===== src/rtl/hs_pkg.sv =====
// Shared definitions for the handshake transmit arbiter: FSM encoding and
// the default word width of the full-handshake transmitter.
package hs_pkg;

  localparam int HS_DATA_WIDTH = 32;

  typedef enum logic [1:0] {
    IDLE        = 2'd0,
    WAIT_ACCEPT = 2'd1,
    WAIT_DONE   = 2'd2
  } hsState_e;

endpackage


===== src/rtl/hs_rr_pick.sv =====
// Combinational round-robin picker: the first set request bit scanning upward
// from iPtr+1, wrapping modulo NUM_REQ.
module hs_rr_pick #(
  parameter  int NUM_REQ   = 4,
  localparam int GID_WIDTH = $clog2(NUM_REQ)
) (
  input  logic [NUM_REQ-1:0]   iReq,
  input  logic [GID_WIDTH-1:0] iPtr,
  output logic                 oAny,
  output logic [GID_WIDTH-1:0] oWinner
);

  int idx;

  // Scan from farthest to nearest so the candidate closest to iPtr+1 is the
  // one that gets assigned last.
  always_comb begin
    oAny    = |iReq;
    oWinner = '0;
    idx     = 0;
    for (int i = NUM_REQ; i >= 1; i--) begin
      idx = (int'(iPtr) + i) % NUM_REQ;
      if (iReq[idx[GID_WIDTH-1:0]]) begin
        oWinner = idx[GID_WIDTH-1:0];
      end
    end
  end

endmodule


===== src/rtl/hs_tx_arbiter.sv =====
// Round-robin scheduler sharing one full-handshake transmitter between
// NUM_REQ requesters; all outputs come straight from registers.
module hs_tx_arbiter
  import hs_pkg::*;
#(
  parameter  int NUM_REQ    = 4,
  parameter  int DATA_WIDTH = HS_DATA_WIDTH,
  parameter  int CNT_WIDTH  = 16,
  localparam int GID_WIDTH  = $clog2(NUM_REQ)
) (
  input  logic                          iTxClk,
  input  logic                          iRstnTx,
  input  logic                          iEnable,
  input  logic [NUM_REQ-1:0]            iReqValid,
  input  logic [NUM_REQ*DATA_WIDTH-1:0] iReqData,
  output logic [NUM_REQ-1:0]            oReqAck,
  output logic [NUM_REQ-1:0]            oReqDone,
  input  logic                          iTxRdy,
  output logic                          oDataValid,
  output logic [DATA_WIDTH-1:0]         oData,
  output logic [GID_WIDTH-1:0]          oGrantId,
  output logic                          oBusy,
  output logic [CNT_WIDTH-1:0]          oXferCnt,
  output logic [1:0]                    oFsmState
);

  hsState_e             state;
  logic [GID_WIDTH-1:0] rrPtr;
  logic                 anyReq;
  logic [GID_WIDTH-1:0] winner;
  logic [DATA_WIDTH-1:0] reqWord [NUM_REQ];

  always_comb begin
    for (int i = 0; i < NUM_REQ; i++) begin
      reqWord[i] = iReqData[i*DATA_WIDTH +: DATA_WIDTH];
    end
  end

  hs_rr_pick #(
    .NUM_REQ (NUM_REQ)
  ) u_pick (
    .iReq    (iReqValid),
    .iPtr    (rrPtr),
    .oAny    (anyReq),
    .oWinner (winner)
  );

  // Four-phase handshake: oDataValid is raised with oData and held until
  // iTxRdy rises (word accepted); the transfer is complete when iTxRdy falls
  // again (receiver acknowledged). Valid stays low while waiting for that fall.
  always_ff @(posedge iTxClk) begin
    if (!iRstnTx) begin
      state      <= IDLE;
      rrPtr      <= GID_WIDTH'(NUM_REQ - 1);
      oDataValid <= 1'b0;
      oData      <= '0;
      oReqAck    <= '0;
      oReqDone   <= '0;
      oGrantId   <= '0;
      oBusy      <= 1'b0;
      oXferCnt   <= '0;
    end else begin
      oReqAck  <= '0;
      oReqDone <= '0;
      case (state)
        IDLE: begin
          if (iEnable && anyReq) begin
            oData           <= reqWord[winner];
            oGrantId        <= winner;
            oReqAck[winner] <= 1'b1;
            oDataValid      <= 1'b1;
            oBusy           <= 1'b1;
            state           <= WAIT_ACCEPT;
          end
        end
        WAIT_ACCEPT: begin
          if (iTxRdy) begin
            oDataValid <= 1'b0;
            state      <= WAIT_DONE;
          end
        end
        WAIT_DONE: begin
          if (!iTxRdy) begin
            oReqDone[oGrantId] <= 1'b1;
            oXferCnt           <= oXferCnt + 1'b1;
            rrPtr              <= oGrantId;
            oBusy              <= 1'b0;
            state              <= IDLE;
          end
        end
        default: begin
          oDataValid <= 1'b0;
          oBusy      <= 1'b0;
          state      <= IDLE;
        end
      endcase
    end
  end

  assign oFsmState = state;

endmodule


===== config.mk =====
export PLATFORM = ihp-sg13g2
export DESIGN_NAME = hs_tx_arbiter
export DESIGN_NICKNAME = d
export VERILOG_FILES = /design/src/rtl/hs_pkg.sv /design/src/rtl/hs_rr_pick.sv /design/src/rtl/hs_tx_arbiter.sv
export SDC_FILE = /design/constraint.sdc
export NUM_CORES = 1
export LEC_CHECK = 0
export CAP_MARGIN = 20
export CORE_MARGIN = 20
export CORE_UTILIZATION = 60
export DETAILED_ROUTE_END_ITERATION = 8
export DONT_BUFFER_PORTS = 1
export PLACE_DENSITY = 0.79
export REMOVE_ABC_BUFFERS = 1
export SYNTH_ARGS = -nofsm -noshare
export SYNTH_HDL_FRONTEND = slang
export SYNTH_HIERARCHICAL = 1
export SYNTH_SLANG_ARGS = --single-unit

===== constraint.sdc =====
create_clock -name iTxClk -period 1.94 [get_ports iTxClk]
set_input_delay 0.388 -clock iTxClk [delete_from_list [all_inputs] [get_ports iTxClk]]
set_output_delay 0.388 -clock iTxClk [all_outputs]
set_load 0.03 [all_outputs]

==> results.json <==
{
  "status": "finished with violations",
  "violations": "max-fanout violations",
  "arrival_ps": 1650,
  "place.gp.congestion": 0.631,
  "routed_wl_um": 13900,
  "drv_slew": 0,
  "synth_top_cells_by_count": "64 x dfrbpq_1, 48 x a21oi_1, 43 x nand2_1",
  "ys_ff_latch": 64,
  "setup_viol": 0,
  "fin_crit_sh_pct": 74.6,
  "max_cap_violations": 0,
  "fin_hold_ws_ps": 149,
  "die-area_mm2": 0.0209,
  "yosys-top-cells-area": "dfrbpq_1 48%, mux4_1 19%, a21oi_1 6.6%, nand2b_1 4.8%, nand2_1 4.7%",
  "initial_core_util_pct": 64.3,
  "critPathKind": "register to register",
  "diodes": 0,
  "rsz0062_at_grt": "false",
  "synthFlopType": "dfrbpq_1",
  "setup_tns_ps": 0,
  "ctsResizeCount": 0,
  "fmax_ghz": 0.691,
  "vias_per_cell": 6.17,
  "num-nets-final": 571,
  "relSlewSlack_pct": 86.8,
  "areaGrowthSynthToFinish_pct": 15.1,
  "yosysWarnings": 4,
  "ff2ff_setup_slack_ps": 490,
  "io_buffers": 0,
  "p_per_area_mw_per_mm2": 432,
  "leakagePower_nw": 212,
  "cp_max_fo": 8,
  "clk_path_buf_depth": 2,
  "r2r_start": "rrPtr[1]",
  "postCtsSetupBuffers": 0,
  "synthCells": 342,
  "worstMarginPinSlew_ps": 332,
  "syn-cell-area_mm2": 0.00658,
  "drv_fanout": 1,
  "ios": 198,
  "drtAntennaViolNets": 0,
  "skew_ps": 4.08,
  "drt-metal2-wl_um": 7660,
  "core_area_mm2": 0.0102,
  "grt_max_degree": 17,
  "wl_per_cell_um": 32.2,
  "die_w_um": 145,
  "grt_pass1_wl_um": 21000,
  "startpoint_type": "register",
  "first_pass_iters": 4,
  "vdd_drop_max_v": 0.00397,
  "p_total_mw": 3.27,
  "ys_seq_area_share_pct": 47.7,
  "track_usage_pct": 9.23,
  "numPlacedInstances": 416,
  "die-height_um": 145,
  "drt_iter0_markers": 163,
  "cts_tree": "done",
  "end_kind": "register",
  "drc": 0,
  "clk_latency_ps": 330,
  "wl_metal4_um": 292,
  "vias": 2671,
  "finalHoldViolations": 0,
  "synth_most_common_cell": "dfrbpq_1",
  "grt_pass1_vias": 2725,
  "synth_top_area_share_pct": 47.7,
  "gr-total-overflow": 0,
  "drive_gt1_share_pct": 6.93,
  "wl_metal3_um": 5990,
  "row_count": 26,
  "synth_area_leader_cell": "dfrbpq_1",
  "htreeDepth": 4,
  "cts.sinks": 64,
  "place_hpwl_um": 11900,
  "rr_endpoint": "oData[31]",
  "endpoint": "oData[31]",
  "path_clk_slew_ps": 30,
  "cts_buffers": 17,
  "tap_cells": 0,
  "startpoint": "rrPtr[1]",
  "min_path_type": "input port to register",
  "hold_buffers": 0,
  "stdcell_count": 433,
  "cp.required_ps": 2140,
  "cts_root_buf": "buf_4",
  "synth_area_per_cell_um2": 19.2,
  "ys_types": 28,
  "fin_crit_ps": 1450,
  "reg2reg_depth": 8,
  "antenna_found_initial": 0
}
[power breakdown]
part           internal [mW]  switching (mW)
Sequential              1.87           0.103
Clock                  0.619           0.346
Combinational          0.195           0.136
Total                   2.68           0.585
[layout by cell type, fill, tap and decap left out, types with 3 or more instances in the layout]
| master | instances |
|---|---|
| xnor2_1 | 6 |
| nor2_1 | 17 |
| o21ai_1 | 12 |
| buf_4 | 3 |
| a21oi_1 | 48 |
| nor3_1 | 9 |
| mux4_1 | 32 |
| inv_1 | 11 |
| buf_1 | 25 |
| nand2_1 | 43 |
| nor2b_1 | 3 |
| dfrbpq_1 | 64 |
| buf_2 | 4 |
| buf_8 | 21 |
| nand3b_1 | 3 |
| mux2_1 | 3 |
| nand3_1 | 8 |
| tiehi | 64 |
| nand2b_1 | 35 |
| and4_1 | 3 |
| and2_1 | 4 |
| nand4_1 | 5 |
[through the flow]
stage / setup slack [ps] / util [%] / cell area [um2]
after floorplan: -1350 / - / 6810
after global placement: 371 / 70.1 / 7180
after detailed placement: 315 / 70.1 / 7180
after CTS: 487 / 74.0 / 7570
after global routing: 350 / 74.0 / 7570
final: 492 / 74.0 / 7570
[area by class of cell]
class / count / area, um2
Clock buffer: 17 / 392
Fill cell: 439 / 2670
Inverter: 11 / 59.9
Multi-Input combinational cell: 241 / 3160
Sequential cell: 64 / 3140
Tie cell: 64 / 464
Timing Repair Buffer: 36 / 365
[sequential cells by signal, indices dropped and copies added, names as in the netlist]
signal / flops
oDataValid: 1
oBusy: 1
oFsmState: 2
rrPtr: 2
oGrantId: 2
oXferCnt: 16
oReqDone: 4
oReqAck: 4
oData: 32
[critical path, stage by stage, from the launching register on]
cell,delay (ps)
dfrbpq_1,250
nand2b_1,110
a21oi_1,70
o21ai_1,290
buf_4,230
buf_1,130
mux4_1,150
nand2_1,50
a21oi_1,50
[layer usage]
| metal | track usage (%) | share of wire (%) | vias up |
|---|---|---|---|
| Metal1 | - | - | 1420 |
| Metal2 | 24.4 | 55 | 1185 |
| Metal3 | 13.8 | 43 | 66 |
| Metal4 | 0 | 2.1 | 0 |
| Metal5 | 0 | 0 | - |
[kinds of logic (layout without fill, tap and decap cells)]
group / count (synthesis) / count (layout) / share of synthesized area [%]
xor+xnor: 8 / 8 / 1.77
simple gates: 137 / 137 / 18.4
flops: 64 / 64 / 47.7
compound gates: 61 / 61 / 8.44
buf+inv: 36 / 64 / 4.27
mux: 35 / 35 / 19.4
other cells: 1 / 64 / 0.110
[worst min-delay path by stage]
| stage | from | end | slack [ps] | cells after the start |
|---|---|---|---|---|
| final | iRstnTx | rrPtr[0] | 150 | 1 |
| after global routing | iRstnTx | rrPtr[0] | 120 | 1 |
| after CTS | iRstnTx | rrPtr[1] | 140 | 1 |
| after detailed placement | rrPtr[0] | rrPtr[0] | 350 | 2 |
| after global placement | rrPtr[0] | rrPtr[0] | 360 | 2 |
| after floorplan | rrPtr[0] | rrPtr[0] | 320 | 2 |
(Power assumes the default switching activity.)
